## src/rtl/thr_pkg.sv

```systemverilog
// Shared types and helpers for the thr_* video timing blocks.
package thr_pkg;

  typedef enum logic [1:0] {
    IDLE  = 2'd0,
    RUN   = 2'd1,
    DRAIN = 2'd2
  } thr_state_e;

  localparam logic [1:0] TPG_PIX     = 2'd0;
  localparam logic [1:0] TPG_CHECKER = 2'd1;
  localparam logic [1:0] TPG_VBARS   = 2'd2;
  localparam logic [1:0] TPG_ONES    = 2'd3;

  function automatic int cnt_w(input int total);
    return (total < 2) ? 1 : $clog2(total);
  endfunction

endpackage

```

## src/rtl/thr_sync_delay.sv

```systemverilog
// N-deep shift register for the {hs,vs,de,busy} timing bundle; cleared by rst.
module thr_sync_delay #(
  parameter int N = 2,
  parameter int W = 4
) (
  input  logic         clk,
  input  logic         rst,
  input  logic [W-1:0] d,
  output logic [W-1:0] q
);

  logic [W-1:0] dly_p [N];

  always_ff @(posedge clk) begin
    if (rst) begin
      for (int i = 0; i < N; i++) dly_p[i] <= '0;
    end else begin
      dly_p[0] <= d;
      for (int i = 1; i < N; i++) dly_p[i] <= dly_p[i-1];
    end
  end

  assign q = dly_p[N-1];

endmodule

```

## src/rtl/thr_timing_gen.sv

```systemverilog
// Video timing generator: frame counters, en-gated run/drain FSM, 2-clock aligned outputs.
// Optional test-pattern source on out_data when THR_TIMING_GEN_TPG_EN is defined.
module thr_timing_gen
  import thr_pkg::*;
#(
  parameter int H_ACTIVE = 480,
  parameter int H_FP     = 8,
  parameter int H_SYNC   = 4,
  parameter int H_BP     = 8,
  parameter int V_ACTIVE = 272,
  parameter int V_FP     = 2,
  parameter int V_SYNC   = 2,
  parameter int V_BP     = 2,
  parameter int SYNC_POL = 1
) (
  input  logic       clk,
  input  logic       rst,
  input  logic       en,
  output logic       pix_req,
  input  logic       pix_in,
`ifdef THR_TIMING_GEN_TPG_EN
  input  logic [1:0] tpg_sel,
`endif
  output logic       out_hs,
  output logic       out_vs,
  output logic       out_de,
  output logic       out_data,
  output logic       busy,
  output logic [7:0] frame_cnt
);

  localparam int H_TOTAL = H_ACTIVE + H_FP + H_SYNC + H_BP;
  localparam int V_TOTAL = V_ACTIVE + V_FP + V_SYNC + V_BP;
  localparam int HW      = cnt_w(H_TOTAL);
  localparam int VW      = cnt_w(V_TOTAL);
  localparam logic POL   = (SYNC_POL != 0);

  thr_state_e    state, state_nx;
  logic [HW-1:0] h_cnt;
  logic [VW-1:0] v_cnt;
  logic [31:0]   h_pos, v_pos;
  logic          active, h_last, v_last, frame_end;
  logic          hs_p0, vs_p0, de_p0;
  logic          hs_p2, vs_p2, de_p2, busy_p2;
  logic          data_nx, data_p2;

  assign h_pos     = 32'(h_cnt);
  assign v_pos     = 32'(v_cnt);
  assign active    = (state != IDLE);
  assign h_last    = (h_pos == H_TOTAL - 1);
  assign v_last    = (v_pos == V_TOTAL - 1);
  assign frame_end = active && h_last && v_last;

  always_ff @(posedge clk) begin
    if (rst) state <= IDLE;
    else     state <= state_nx;
  end

  // en only takes effect at a frame boundary; a frame is never cut short.
  always_comb begin
    state_nx = state;
    unique case (state)
      IDLE:    if (en) state_nx = RUN;
      RUN:     if (!en) state_nx = frame_end ? IDLE : DRAIN;
      DRAIN:   if (frame_end) state_nx = en ? RUN : IDLE;
      default: state_nx = IDLE;
    endcase
  end

  always_ff @(posedge clk) begin
    if (rst || !active) begin
      h_cnt <= '0;
      v_cnt <= '0;
    end else if (h_last) begin
      h_cnt <= '0;
      v_cnt <= v_last ? '0 : v_cnt + 1'b1;
    end else begin
      h_cnt <= h_cnt + 1'b1;
    end
  end

  always_ff @(posedge clk) begin
    if (rst)            frame_cnt <= 8'd0;
    else if (frame_end) frame_cnt <= frame_cnt + 8'd1;
  end

  // p0: decode from the live counters
  assign de_p0 = active && (h_pos < H_ACTIVE) && (v_pos < V_ACTIVE);
  assign hs_p0 = active && (h_pos >= H_ACTIVE + H_FP) && (h_pos < H_ACTIVE + H_FP + H_SYNC);
  assign vs_p0 = active && (v_pos >= V_ACTIVE + V_FP) && (v_pos < V_ACTIVE + V_FP + V_SYNC);

`ifdef THR_TIMING_GEN_TPG_EN
  logic tpg_p0, tpg_p1, sel_pix_p1;

  assign pix_req = de_p0 && (tpg_sel == TPG_PIX);

  always_comb begin
    tpg_p0 = 1'b0;
    case (tpg_sel)
      TPG_CHECKER: tpg_p0 = h_pos[3] ^ v_pos[3];
      TPG_VBARS:   tpg_p0 = h_pos[4];
      TPG_ONES:    tpg_p0 = 1'b1;
      default:     tpg_p0 = 1'b0;
    endcase
  end

  // p1: pattern bit waits one clock so it lines up with the fetched pix_in
  always_ff @(posedge clk) begin
    if (rst) begin
      tpg_p1     <= 1'b0;
      sel_pix_p1 <= 1'b1;
    end else begin
      tpg_p1     <= tpg_p0;
      sel_pix_p1 <= (tpg_sel == TPG_PIX);
    end
  end

  assign data_nx = sel_pix_p1 ? pix_in : tpg_p1;
`else
  assign pix_req = de_p0;
  assign data_nx = pix_in;
`endif

  thr_sync_delay #(.N(2), .W(4)) u_sync_delay (
    .clk (clk),
    .rst (rst),
    .d   ({hs_p0, vs_p0, de_p0, active}),
    .q   ({hs_p2, vs_p2, de_p2, busy_p2})
  );

  // p2: pixel lands here, aligned with the delayed timing bundle
  always_ff @(posedge clk) begin
    if (rst) data_p2 <= 1'b0;
    else     data_p2 <= data_nx;
  end

  assign out_hs   = hs_p2 ? POL : ~POL;
  assign out_vs   = vs_p2 ? POL : ~POL;
  assign out_de   = de_p2;
  assign out_data = data_p2 & de_p2;
  assign busy     = busy_p2;

endmodule
```

## config.mk

```make
export PLATFORM = asap7
export DESIGN_NAME = thr_timing_gen
export DESIGN_NICKNAME = d
export VERILOG_FILES = /design/src/rtl/thr_pkg.sv /design/src/rtl/thr_sync_delay.sv /design/src/rtl/thr_timing_gen.sv
export SDC_FILE = /design/constraint.sdc
export NUM_CORES = 1
export LEC_CHECK = 0
export ABC_CLOCK_PERIOD_IN_PS = 240
export BUFFER_PORTS_ARGS = -buffer_cell BUFx4_ASAP7_75t_R
export CAP_MARGIN = 20
export CORE_MARGIN = 2
export CORE_UTILIZATION = 58
export CORNER = BC
export DETAILED_ROUTE_END_ITERATION = 8
export PLACE_DENSITY = 0.81
export SLEW_MARGIN = 40
export SYNTH_ARGS = -nofsm -noshare
export SYNTH_HDL_FRONTEND = slang
export SYNTH_HIERARCHICAL = 1
export SYNTH_MINIMUM_KEEP_SIZE = 0
export SYNTH_SLANG_ARGS = --single-unit
```

## constraint.sdc

```tcl
# times in ps, capacitances in fF
create_clock -name clk -period 240 [get_ports clk]
set_input_delay 24 -clock clk [delete_from_list [all_inputs] [get_ports clk]]
set_output_delay 24 -clock clk [all_outputs]
set_load 10 [all_outputs]
```

## asap7_excerpts/config.mk

```make
# Some lines of asap7/config.mk
# The design's config.mk overrides what is set with ?=.
export DONT_USE_CELLS          = *x1p*_ASAP7* *xp*_ASAP7*
export DONT_USE_CELLS          += SDF* ICG*
export IO_PLACER_H             ?= M4
export IO_PLACER_V             ?= M5
export MIN_ROUTING_LAYER       ?= M2
export MIN_CLK_ROUTING_LAYER   ?= M4
export MAX_ROUTING_LAYER       ?= M7
```

## asap7_excerpts/tech.lef

```lef
# Some lines of asap7/lef/asap7_tech_1x_201209.lef
LAYER M2
  TYPE ROUTING ;
  DIRECTION HORIZONTAL ;
  WIDTH 0.018 ;
  PITCH 0.045 0.036 ;
END M2
LAYER M3
  TYPE ROUTING ;
  DIRECTION VERTICAL ;
  PITCH 0.036 ;
  WIDTH 0.018 ;
END M3
LAYER M4
  TYPE ROUTING ;
  DIRECTION HORIZONTAL ;
  PITCH 0.048 ;
  WIDTH 0.024 ;
END M4
LAYER M5
  TYPE ROUTING ;
  DIRECTION VERTICAL ;
  PITCH 0.048 ;
  WIDTH 0.024 ;
END M5
LAYER M6
  TYPE ROUTING ;
  DIRECTION HORIZONTAL ;
  PITCH 0.064 ;
  WIDTH 0.032 ;
END M6
LAYER M7
  TYPE ROUTING ;
  DIRECTION VERTICAL ;
  PITCH 0.064 ;
  WIDTH 0.032 ;
  TYPE ROUTING ;
  DIRECTION VERTICAL ;
END M7
# Some lines of asap7/lef/asap7sc7p5t_28_R_1x_220121a.lef
SITE asap7sc7p5t
  CLASS CORE ;
  SIZE 0.054 BY 0.270 ;
END asap7sc7p5t
```

## asap7_excerpts/setRC.tcl

```tcl
# Some lines of asap7/setRC.tcl
# Resistance in kohm and capacitance in fF, per um of wire. Final timing uses extracted values instead.
set_layer_rc -layer M2 -resistance 4.62311E-02 -capacitance 1.84542E-01
set_layer_rc -layer M3 -resistance 3.63251E-02 -capacitance 1.53955E-01
set_layer_rc -layer M4 -resistance 2.03083E-02 -capacitance 1.89434E-01
set_layer_rc -layer M5 -resistance 1.93005E-02 -capacitance 1.71593E-01
set_layer_rc -layer M6 -resistance 1.18619E-02 -capacitance 1.76146E-01
set_layer_rc -layer M7 -resistance 1.25311E-02 -capacitance 1.47030E-01
set_wire_rc -signal -resistance 3.23151E-02 -capacitance 1.73323E-01
set_wire_rc -clock -resistance 5.13971E-02 -capacitance 1.44549E-01
```

## asap7_excerpts/cells.lib

```liberty
/* An excerpt, not the whole library; the values are those that the flow read. Cells: for some kinds
   of gate, the type with the most instances after synthesis of the first run. Some cells of the
   worst setup path after synthesis of the first run are included. Some of that path's arcs have
   their delay table, in full. Units and nominal conditions, the same in each file, are given once.
   Everything else is left out. */
/* asap7/lib/NLDM/asap7sc7p5t_INVBUF_RVT_FF_nldm_220122.lib.gz */
library (asap7sc7p5t_INVBUF_RVT_FF_nldm_211120) {
  delay_model : table_lookup;
  capacitive_load_unit (1,ff);
  leakage_power_unit : "1pW";
  time_unit : "1ps";
  voltage_unit : "1V";
  nom_temperature : 0;
  nom_voltage : 0.77;
  operating_conditions (PVT_0P77V_0C) {
    process : 1;
    temperature : 0;
    voltage : 0.77;
  }
  cell (INVx1_ASAP7_75t_R) {
    area : 0.04374;
    leakage_power () {
      value : 32.6162;
    }
    pin (Y) {
      direction : output;
      function : "!A";
    }
    pin (A) {
      direction : input;
      capacitance : 0.683716;
    }
  }
}
/* asap7/lib/NLDM/asap7sc7p5t_OA_RVT_FF_nldm_211120.lib.gz */
library (asap7sc7p5t_OA_RVT_FF_nldm_211120) {
  lu_table_template (delay_template_7x7_x1) {
    variable_1 : input_net_transition;
    variable_2 : total_output_net_capacitance;
  }
  cell (OAI21x1_ASAP7_75t_R) {
    area : 0.11664;
    pin (Y) {
      direction : output;
      function : "(!A1 * !A2) + (!B)";
      timing () {
        related_pin : "A2";
        timing_sense : negative_unate;
        timing_type : combinational;
        cell_rise (delay_template_7x7_x1) {
          index_1 ("5, 10, 20, 40, 80, 160, 320");
          index_2 ("0.72, 1.44, 2.88, 5.76, 11.52, 23.04, 46.08");
          values ( \
            "7.62249, 9.5004, 13.1941, 20.5259, 35.1274, 64.3086, 122.646", \
            "8.79694, 10.7015, 14.4116, 21.754, 36.3768, 65.5727, 123.861", \
            "10.6223, 12.7978, 16.8088, 24.1873, 38.8103, 68.0325, 126.366", \
            "13.2696, 15.9262, 20.5735, 28.794, 43.4584, 72.717, 131.206", \
            "17.2274, 20.5181, 26.2519, 36.0986, 52.9224, 82.4706, 140.835", \
            "23.354, 27.4966, 34.5892, 46.7621, 66.4664, 100.974, 160.968", \
            "32.9131, 38.2257, 47.4283, 62.7154, 87.3468, 128.026, 197.173" \
          );
        }
      }
    }
    pin (A1) {
      direction : input;
      capacitance : 1.23921;
    }
    pin (A2) {
      direction : input;
      capacitance : 1.07892;
    }
    pin (B) {
      direction : input;
      capacitance : 1.37889;
    }
  }
}
/* asap7/lib/NLDM/asap7sc7p5t_SIMPLE_RVT_FF_nldm_211120.lib.gz */
library (asap7sc7p5t_SIMPLE_RVT_FF_nldm_250407) {
  lu_table_template (delay_template_7x7) {
    variable_1 : input_net_transition;
    variable_2 : total_output_net_capacitance;
  }
  cell (AND2x2_ASAP7_75t_R) {
    area : 0.08748;
    cell_leakage_power : 91.3895;
    leakage_power () {
      value : 91.3895;
    }
    pin (Y) {
      direction : output;
      function : "(A * B)";
    }
    pin (A) {
      direction : input;
      capacitance : 0.565527;
    }
    pin (B) {
      direction : input;
      capacitance : 0.577011;
    }
  }
  cell (OR3x1_ASAP7_75t_R) {
    area : 0.08748;
    cell_leakage_power : 72.8067;
    leakage_power () {
      value : 72.8067;
    }
    pin (Y) {
      direction : output;
      function : "(A) + (B) + (C)";
    }
    pin (A) {
      direction : input;
      capacitance : 0.653695;
    }
    pin (B) {
      direction : input;
      capacitance : 0.613187;
    }
    pin (C) {
      direction : input;
      capacitance : 0.646268;
    }
  }
  cell (OR5x2_ASAP7_75t_R) {
    area : 0.13122;
    pin (Y) {
      direction : output;
      function : "(A) + (B) + (C) + (D) + (E)";
      timing () {
        related_pin : "C";
        timing_sense : positive_unate;
        timing_type : combinational;
        cell_fall (delay_template_7x7) {
          index_1 ("5, 10, 20, 40, 80, 160, 320");
          index_2 ("1.44, 2.88, 5.76, 11.52, 23.04, 46.08, 92.16");
          values ( \
            "36.9672, 40.5522, 46.278, 55.4928, 71.0875, 99.1722, 153.148", \
            "37.9383, 41.5247, 47.2484, 56.4895, 72.0573, 100.152, 154.135", \
            "39.7277, 43.3078, 49.0328, 58.2535, 73.8551, 101.956, 155.928", \
            "43.2405, 46.8113, 52.5335, 61.7805, 77.3604, 105.442, 159.436", \
            "48.9927, 52.6696, 58.5175, 67.9395, 83.6676, 111.859, 165.853", \
            "58.5121, 62.3324, 68.3655, 77.9854, 93.8619, 122.338, 176.551", \
            "74.4978, 78.5671, 84.9635, 94.9507, 111.224, 139.815, 194.113" \
          );
        }
      }
    }
    pin (A) {
      direction : input;
      capacitance : 0.567263;
    }
    pin (B) {
      direction : input;
      capacitance : 0.522543;
    }
    pin (C) {
      direction : input;
      capacitance : 0.520554;
    }
    pin (D) {
      direction : input;
      capacitance : 0.52043;
    }
    pin (E) {
      direction : input;
      capacitance : 0.562403;
    }
  }
}
/* asap7/lib/NLDM/asap7sc7p5t_SEQ_RVT_FF_nldm_220123.lib */
library (asap7sc7p5t_SEQ_RVT_FF_nldm_220123) {
  cell (DFFHQNx1_ASAP7_75t_R) {
    area : 0.2916;
    leakage_power () {
      value : 150.698;
    }
    pin (QN) {
      direction : output;
      function : "IQN";
    }
    pin (CLK) {
      direction : input;
      capacitance : 0.52201;
    }
    pin (D) {
      direction : input;
      capacitance : 0.62135;
    }
    ff (IQN,IQNN) {
      clocked_on : "CLK";
      next_state : "!D";
    }
  }
}
```

# Cells and area after synthesis of the first run, for the excerpt's cell types

Instances and area:

| cell type                     | number | area (um^2) |
|---|---|---|
| DFFHQNx1                      | 37     | 10.789 |
| INVx1                         | 27     | 1.181 |
| OR3x1                         | 15     | 1.312 |
| AND2x2                        | 14     | 1.225 |
| OAI21x1                       | 10     | 1.166 |
| OR5x2                         | 2      | 0.262 |
| types not in the excerpt (21) | 76     | 8.004 |
| all cells                     | 181    | 23.940 |

# Worst setup path after synthesis of the first run, arc by arc

Ideal clock, no wire load.

Path type: register -> register
Clock arrival at the launching flip-flop: 0.0 ps

Arcs:

| cell type | pins    | edge in and out | input transition (ps) | load capacitance (fF) | arc delay (ps) |
|---|---|---|---|---|---|
| DFFHQNx1  | CLK->QN | rise->fall      | 0.0                   | 4.17                  | 44.0 |
| OR4x1     | C->Y    | fall->fall      | 30.8                  | 2.18                  | 34.6 |
| OR5x2     | D->Y    | fall->fall      | 17.5                  | 4.71                  | 47.7 |
| OR5x2     | C->Y    | fall->fall      | 22.9                  | 5.15                  | 48.3 |
| OAI21x1   | A2->Y   | fall->rise      | 24.0                  | 0.65                  | 10.9 |
| AND3x2    | C->Y    | rise->rise      | 14.4                  | 0.62                  | 20.5 |

Data arrival time: 206.0 ps
Required time: 224.8 ps
Path slack: 18.8 ps

==> metrics.txt, run 1 <==
# TYPE chip_impl_metric gauge
chip_impl_info{name="status",value="completed"} 1
chip_impl_metric{name="worst-path-stages",unit=""} 5
chip_impl_metric{name="timing.clock.skew",unit="ps"} 3.480
chip_impl_metric{name="power.switching",unit="uW"} 99.56
chip_impl_metric{name="chipHeight",unit="um"} 10.42
chip_impl_metric{name="drive_gt1_share",unit="%"} 35.64
chip_impl_metric{name="grt_pass1_vias",unit=""} 1414
chip_impl_metric{name="firstDrtPassIters",unit=""} 2
chip_impl_metric{name="worst_ir_drop_vdd",unit="uV"} 6628
chip_impl_metric{name="synth_sequential_area_ratio",unit="%"} 45.07
chip_impl_metric{name="initialDrtViolationCount",unit=""} 31
chip_impl_info{name="setup.worst_path.end_class",value="flop"} 1
chip_impl_metric{name="antenna_violating_nets_post_route",unit=""} 0
chip_impl_metric{name="initial_utilization",unit="%"} 60.50
chip_impl_metric{name="placement_rows",unit=""} 23
chip_impl_metric{name="timing.max_cap.violations",unit=""} 0
chip_impl_metric{name="syn_area_per_cell",unit="um^2"} 0.1323
chip_impl_metric{name="grt_remaining_overflow",unit=""} 0
chip_impl_metric{name="insertedDiodeCount",unit=""} 0
chip_impl_metric{name="max_stage_delay",unit="ps"} 53
chip_impl_metric{name="clkSlewWorstSetupHoldPaths",unit="ps"} 26
chip_impl_metric{name="design.portCount",unit=""} 18
chip_impl_info{name="crit_type",value="flop to flop"} 1
chip_impl_metric{name="wl_per_cell",unit="um"} 1.444
chip_impl_metric{name="number_of_instances_in_the_synthesized_netlist",unit=""} 181
chip_impl_metric{name="cp_data_required_time",unit="ps"} 272
chip_impl_metric{name="timing_max_transition_violations_final",unit=""} 0
chip_impl_info{name="r2r_end",value="frame_cnt[1]"} 1
chip_impl_metric{name="static-leakage-power",unit="uW"} 0.01762
chip_impl_metric{name="fmax",unit="MHz"} 4367
chip_impl_metric{name="timing.max_slew.rel_slack",unit="%"} 80.03
chip_impl_metric{name="die_span_x",unit="um"} 10.42
chip_impl_metric{name="core_region_area",unit="um^2"} 39.57
chip_impl_info{name="timing.critical_path.mode_cell",value="OR4x1_ASAP7_75t_R"} 1
chip_impl_metric{name="worstHoldPathCells",unit=""} 3
chip_impl_metric{name="power_frac_comb",unit="%"} 6.1
chip_impl_metric{name="path_buf_inv",unit=""} 0
chip_impl_info{name="worst_r2r_startpoint",value="h_cnt[7]"} 1
chip_impl_info{name="setup_repair_after_global_routing_missed_its_margin",value="false"} 1
chip_impl_metric{name="post_dr_vias_cell",unit=""} 6.036
chip_impl_metric{name="arr_time_crit_path",unit="ps"} 261
chip_impl_info{name="synth_top_flop_cell",value="DFFHQNx1_ASAP7_75t_R"} 1
chip_impl_metric{name="ys_ff_latch",unit=""} 37
chip_impl_metric{name="worstRegToRegCells",unit=""} 5
chip_impl_info{name="clk_root_buffer_cell",value="BUFx2_ASAP7_75t_R"} 1
chip_impl_metric{name="period_minus_slack",unit="ps"} 229.0
chip_impl_metric{name="path_max_fanout",unit=""} 9
chip_impl_metric{name="cts_max_path_buffers",unit=""} 2
chip_impl_metric{name="intPower",unit="uW"} 341.9
chip_impl_info{name="worst_hold_path.endpoint",value="u_sync_delay/dly_p[0][6]"} 1
chip_impl_metric{name="area.sequential",unit="um^2"} 10.79
chip_impl_metric{name="finalWirelength",unit="um"} 358
chip_impl_metric{name="timing.final.setup_violations",unit=""} 0
chip_impl_metric{name="pin_count_of_the_biggest_net_entering_global_routing",unit=""} 14
chip_impl_info{name="critical_path.cell_chain",value="OR4x1 -> OR5x2 -> OR4x1 -> OAI21x1 -> AND3x2"} 1
chip_impl_metric{name="finish.net_count",unit=""} 205
chip_impl_info{name="hp-class",value="input pin to flop"} 1
chip_impl_metric{name="cts-htree-levels",unit=""} 2
chip_impl_metric{name="postCtsResizedCells",unit=""} 0
chip_impl_info{name="holdCritStartpoint",value="rst"} 1
chip_impl_metric{name="reg2reg_slack",unit="ps"} 11
chip_impl_metric{name="fillers",unit=""} 201
chip_impl_metric{name="clock_power_share",unit="%"} 40.2
chip_impl_metric{name="total_power",unit="uW"} 441.4
chip_impl_metric{name="number_of_remaining_drc_errors",unit=""} 0
chip_impl_metric{name="dp.final_hpwl",unit="um"} 272.5
chip_impl_metric{name="post_synthesis_net_count",unit=""} 185
chip_impl_metric{name="floorplan.die_area",unit="um^2"} 108.7
chip_impl_metric{name="areaGrowthSynthToFinish",unit="%"} 15.71
chip_impl_metric{name="synth_warnings",unit=""} 33
chip_impl_metric{name="cts_sinks",unit=""} 37
chip_impl_metric{name="wire_length_of_the_first_global_routing_pass",unit="um"} 623
chip_impl_metric{name="synth-async-reset-ratio",unit="%"} 0
chip_impl_metric{name="max_slew.worst_pin.slew",unit="ps"} 63.91
chip_impl_metric{name="clk_latency",unit="ps"} 39
chip_impl_metric{name="timing.final.hold_violations",unit=""} 0
chip_impl_metric{name="place_congestion",unit=""} 0.5038
chip_impl_metric{name="period_share",unit="%"} 95.41
chip_impl_metric{name="multi_input_comb_area",unit="um^2"} 11.17
chip_impl_metric{name="dr_total_vias",unit=""} 1497
chip_impl_metric{name="count_of_port_buffers_added_during_placement",unit=""} 17
chip_impl_metric{name="share_seq_of_total_power",unit="%"} 53.7
chip_impl_metric{name="power_switching_share",unit="%"} 22.55
chip_impl_metric{name="power_per_cell_area",unit="mW/mm^2"} 15940
chip_impl_metric{name="grt.total_usage",unit="%"} 4.313
chip_impl_info{name="path_delay_family",value="simple AND/OR/NAND/NOR gates"} 1
chip_impl_info{name="tritoncts",value="built"} 1
chip_impl_metric{name="yosysUniqueCellTypes",unit=""} 27
chip_impl_info{name="crit_path_start_kind",value="flop"} 1
chip_impl_metric{name="setup_tns",unit="ps"} 0
chip_impl_metric{name="cts-buffers-inserted",unit=""} 5
chip_impl_info{name="critical_path.slowest_cell",value="OR4x1_ASAP7_75t_R"} 1
chip_impl_metric{name="mappedNetlistArea",unit="um^2"} 23.94
## per-stage QoR
step	cells	area, um^2	worst slack [ps]	hold slack (ps)	utilization (%)
5_1_grt	248	27.70	4.930	7.956	70.01
3_5_place_dp	238	26.56	9.662	32.93	67.13
2_1_floorplan	181	23.94	18.81	19.21	-
6_report	248	27.70	11.02	8.995	70.01
4_1_cts	248	27.70	11.41	8.499	70.01
3_3_place_gp	238	26.56	14.38	32.90	67.13
## Yosys cell counts (2+ instances only)
library cell	number	area, um^2
DFFHQNx1_ASAP7_75t_R	37	10.79
INVx1_ASAP7_75t_R	27	1.181
OR3x1_ASAP7_75t_R	15	1.312
AND2x2_ASAP7_75t_R	14	1.225
AND3x1_ASAP7_75t_R	11	0.9623
OAI21x1_ASAP7_75t_R	10	1.166
OR4x1_ASAP7_75t_R	10	1.021
BUFx2_ASAP7_75t_R	7	0.5103
AND3x2_ASAP7_75t_R	6	0.6124
OR2x2_ASAP7_75t_R	6	0.5249
NAND2x1_ASAP7_75t_R	5	0.4374
NOR2x1_ASAP7_75t_R	5	0.4374
AND2x4_ASAP7_75t_R	4	0.5832
XOR2x2_ASAP7_75t_R	4	0.6415
OA211x2_ASAP7_75t_R	3	0.3499
XNOR2x1_ASAP7_75t_R	3	0.5249
AO21x1_ASAP7_75t_R	2	0.1750
OR5x2_ASAP7_75t_R	2	0.2624
XNOR2x2_ASAP7_75t_R	2	0.3208
## state kept, by name, summed over array words and instances, names as in the netlist
signal              cells
u_sync_delay/dly_p      8
h_cnt                   9
state                   2
frame_cnt               8
data_p2                 1
v_cnt                   9
## cells by family after synthesis
| logic type | share of synthesized area (%) |
|---|---|
| simple gates | 32.89 |
| flops | 45.07 |
| buf+inv | 8.283 |
| compound gates | 7.552 |
| xor+xnor | 6.212 |
## how the worst max path moves through the flow
| stage | from | endpoint |
|---|---|---|
| finish | h_cnt[7] | frame_cnt[1] |
| global route | h_cnt[7] | frame_cnt[1] |
| CTS | h_cnt[7] | frame_cnt[2] |
| detailed placement | h_cnt[7] | frame_cnt[2] |
| global placement | h_cnt[7] | frame_cnt[1] |
| floorplan | h_cnt[6] | frame_cnt[6] |
## layout make-up
type / instances / area share (%)
multi-input cells: 107 / 40.32
repair buffers: 22 / 7.737
flip-flops and latches: 37 / 38.95
inverters: 28 / 4.579
well taps: 46 / 4.842
clock inverters: 1 / 0.2632
clock buffers: 7 / 3.316
## layout by cell type, fill, tap and decap left out, drive strengths merged
master and count:
AND2 18, AND3 17, AND4 1, AND5 1
AO21 2, AOI21 1, BUF 29, DFFHQN 37
INV 29, NAND2 5, NAND3 1, NOR2 5
OA211 3, OAI21 10, OR2 6, OR3 15
OR4 10, OR5 3, XNOR2 5, XOR2 4
## worst reg2reg max path: cells and delay by family (launching register included)
family          cells  stage delay, ps
compound gates      1              17
simple gates        4             160
flops               1              45
## layer usage
layer	vias to the layer above	wire length [um]	GRT usage (%)	part of all wire, %
M6	0	0	0	0
M2	799	144	9.193	40
M5	0	7	1.057	2.0
M1	628	-	-	-
M4	12	19	1.798	5.3
M7	-	0	0	0
M3	58	186	8.800	52
## power groups by stage
stage	sequential, uW	clock, uW	combinational, uW
floorplan	246	0	20.4
global route	237	185	28.0
global placement	246	0	26.1
detailed placement	246	0	26.3
CTS	237	179	27.0
finish	237	178	26.9
## repair_timing
item	4_1_cts	5_1_grt
setup buffers	0	0
hold buffers	2	0
endpoints found under the hold margin	5	0
No activity file was read; power rests on OpenSTA's default activity.
==> inputs of run 2 (changes only) <==
Settings changed: SETUP_SLACK_MARGIN from default to 30.0.
==> metrics.txt, run 2 (synthesis results as in run 1) <==
# TYPE chip_impl_metric gauge
chip_impl_info{name="status",value="completed"} 1
chip_impl_metric{name="fmax",unit="MHz"} 4767
chip_impl_info{name="setup.worst_path.end_class",value="flop"} 1
chip_impl_metric{name="pin_count_of_the_biggest_net_entering_global_routing",unit=""} 14
chip_impl_metric{name="initialDrtViolationCount",unit=""} 23
chip_impl_metric{name="wire_length_of_the_first_global_routing_pass",unit="um"} 636
chip_impl_info{name="reg.largest.list",value="h_cnt (9), v_cnt (9)"} 1
chip_impl_metric{name="timing_max_transition_violations_final",unit=""} 0
chip_impl_metric{name="design.portCount",unit=""} 18
chip_impl_metric{name="count_of_port_buffers_added_during_placement",unit=""} 17
chip_impl_info{name="critical_path.slowest_cell",value="DFFHQNx1_ASAP7_75t_R"} 1
chip_impl_metric{name="path_max_fanout",unit=""} 4
chip_impl_metric{name="place_congestion",unit=""} 0.4997
chip_impl_metric{name="timing.max_slew.rel_slack",unit="%"} 86.10
chip_impl_metric{name="timing.final.setup_violations",unit=""} 0
chip_impl_metric{name="initial_utilization",unit="%"} 60.50
chip_impl_metric{name="power_frac_comb",unit="%"} 6.9
chip_impl_metric{name="wl_per_cell",unit="um"} 1.436
chip_impl_metric{name="power_switching_share",unit="%"} 23.66
chip_impl_metric{name="number_of_placed_cells_counting_well_taps",unit=""} 240
chip_impl_metric{name="number_of_remaining_drc_errors",unit=""} 0
chip_impl_metric{name="finish.net_count",unit=""} 216
chip_impl_metric{name="finalWirelength",unit="um"} 372
chip_impl_metric{name="cp_data_required_time",unit="ps"} 272
chip_impl_info{name="critical_path.cell_chain",value="OR4x1 -> OR5x2 -> BUFx6f -> OR4x1 -> XOR2x2 -> AND2x2"} 1
chip_impl_metric{name="die_span_x",unit="um"} 10.42
chip_impl_metric{name="chipHeight",unit="um"} 10.42
chip_impl_info{name="hp-class",value="input pin to flop"} 1
chip_impl_metric{name="post_dr_vias_cell",unit=""} 5.985
chip_impl_metric{name="period_share",unit="%"} 87.40
chip_impl_metric{name="clock_power_share",unit="%"} 39.7
chip_impl_metric{name="areaGrowthSynthToFinish",unit="%"} 20.10
chip_impl_metric{name="power_per_cell_area",unit="mW/mm^2"} 15400
chip_impl_metric{name="static-leakage-power",unit="uW"} 0.01933
chip_impl_metric{name="period_minus_slack",unit="ps"} 209.8
chip_impl_metric{name="cts-htree-levels",unit=""} 2
chip_impl_info{name="clk_root_buffer_cell",value="BUFx2_ASAP7_75t_R"} 1
chip_impl_info{name="crit_path_start_kind",value="flop"} 1
chip_impl_metric{name="share_seq_of_total_power",unit="%"} 53.3
chip_impl_metric{name="intPower",unit="uW"} 338.1
chip_impl_metric{name="insertedDiodeCount",unit=""} 0
chip_impl_info{name="timing.critical_path.mode_cell",value="OR4x1_ASAP7_75t_R"} 1
chip_impl_metric{name="firstDrtPassIters",unit=""} 3
chip_impl_metric{name="clk_latency",unit="ps"} 39
chip_impl_info{name="most_common_cell_after_layout_fill_and_taps_aside",value="DFFHQNx1_ASAP7_75t_R"} 1
chip_impl_metric{name="placement_rows",unit=""} 23
chip_impl_info{name="setup_repair_after_global_routing_missed_its_margin",value="true"} 1
chip_impl_info{name="tritoncts",value="built"} 1
chip_impl_metric{name="cts_max_path_buffers",unit=""} 2
chip_impl_metric{name="grt_remaining_overflow",unit=""} 0
chip_impl_metric{name="dp.final_hpwl",unit="um"} 282.9
chip_impl_metric{name="timing.final.hold_violations",unit=""} 0
chip_impl_metric{name="floorplan.die_area",unit="um^2"} 108.7
chip_impl_metric{name="grt_pass1_vias",unit=""} 1487
chip_impl_metric{name="grt.total_usage",unit="%"} 4.398
chip_impl_metric{name="arr_time_crit_path",unit="ps"} 242
chip_impl_metric{name="worst_ir_drop_vdd",unit="uV"} 5563
chip_impl_metric{name="clkSlewWorstSetupHoldPaths",unit="ps"} 28
chip_impl_info{name="final_cell_mix",value="37 x DFFHQNx1_ASAP7_75t_R, 26 x INVx1_ASAP7_75t_R, 16 x BUFx4_ASAP7_75t_R, 15 x OR3x1_ASAP7_75t_R, 14 x AND2x2_ASAP7_75t_R"} 1
chip_impl_metric{name="core_region_area",unit="um^2"} 39.57
chip_impl_metric{name="fillers",unit=""} 189
chip_impl_metric{name="layoutNonFillerInstCount",unit=""} 259
chip_impl_metric{name="setup_tns",unit="ps"} 0
chip_impl_metric{name="antenna_violating_nets_post_route",unit=""} 0
chip_impl_metric{name="drive_gt1_share",unit="%"} 39.91
chip_impl_metric{name="cts-buffers-inserted",unit=""} 5
chip_impl_metric{name="power.switching",unit="uW"} 104.8
chip_impl_metric{name="max_slew.worst_pin.slew",unit="ps"} 44.49
chip_impl_metric{name="max_stage_delay",unit="ps"} 42
chip_impl_metric{name="timing.clock.skew",unit="ps"} 3.515
chip_impl_metric{name="dr_total_vias",unit=""} 1550
chip_impl_metric{name="cts_sinks",unit=""} 37
chip_impl_metric{name="timing.max_cap.violations",unit=""} 0
chip_impl_info{name="crit_type",value="flop to flop"} 1
-- run 2: changes by cell type in the layout (fill, tap and decap cells not counted), sizes merged --
cell  before  now
BUF       29   39
INV       29   30
-- run 2: cell type report --
| class | instances | area [um^2] | area share, % |
|---|---|---|---|
| multi-input combinational | 107 | 11.18 | 38.89 |
| sequential | 37 | 10.79 | 37.53 |
| timing repair buffer | 33 | 3.178 | 11.05 |
| tap | 46 | 1.341 | 4.665 |
| inverter | 28 | 1.283 | 4.462 |
| clock buffer | 6 | 0.8019 | 2.789 |
| clock inverter | 2 | 0.1750 | 0.6085 |
-- run 2: metal layers --
metal	global-route usage, %	vias up	routed length [um]
M3	9.277	59	196
M5	1.283	0	7
M6	0	0	0
M2	8.728	830	144
M7	0	-	0
M1	-	648	-
M4	1.981	13	23
-- run 2: power groups by stage --
stage	Sequential, uW	Combinational [uW]	Clock, uW
4_1_cts	236	30.5	178
3_3_place_gp	246	26.6	0
2_1_floorplan	246	20.3	0
3_5_place_dp	246	26.8	0
5_1_grt	237	31.7	186
6_report	236	30.7	176
-- run 2: what timing repair did --
action / CTS / global route
resized for setup: 1 / 2
hold buffers: 2 / 0
pin swaps: 0 / 2
hold endpoints to repair: 5 / 0
setup endpoints to repair: 13 / 13
setup buffers: 6 / 3
-- run 2: worst max-delay path: cells and delay by family (launching register included) --
kind | cells | cell delay [ps]
AND/OR/NAND/NOR | 4 | 116
flip-flops | 1 | 42
XOR/XNOR | 1 | 26
buffers and inverters | 1 | 17
-- run 2: per-stage QoR --
step	hold WS (ps)	total power, uW	worst slack, ps	instance area [um^2]	util, %
after floorplan	19.21	266.3	28.02	24.03	-
after global placement	32.83	272.8	21.42	26.74	67.58
after detailed placement	33.12	273.1	17.20	26.74	67.58
after CTS	7.697	444.7	29.54	28.40	71.78
after global routing	5.686	453.9	28.15	28.75	72.66
final	8.319	442.9	30.24	28.75	72.66
-- run 2: final timing paths --
check	slack (ps)	endpoint	cells after the start	startpoint
min reg2reg	34	u_sync_delay/dly_p[0][4]	1	u_sync_delay/dly_p[0][0]
max reg2reg	30	v_cnt[6]	6	h_cnt[7]
min	8	u_sync_delay/dly_p[0][6]	3	rst
max	30	v_cnt[6]	6	h_cnt[7]
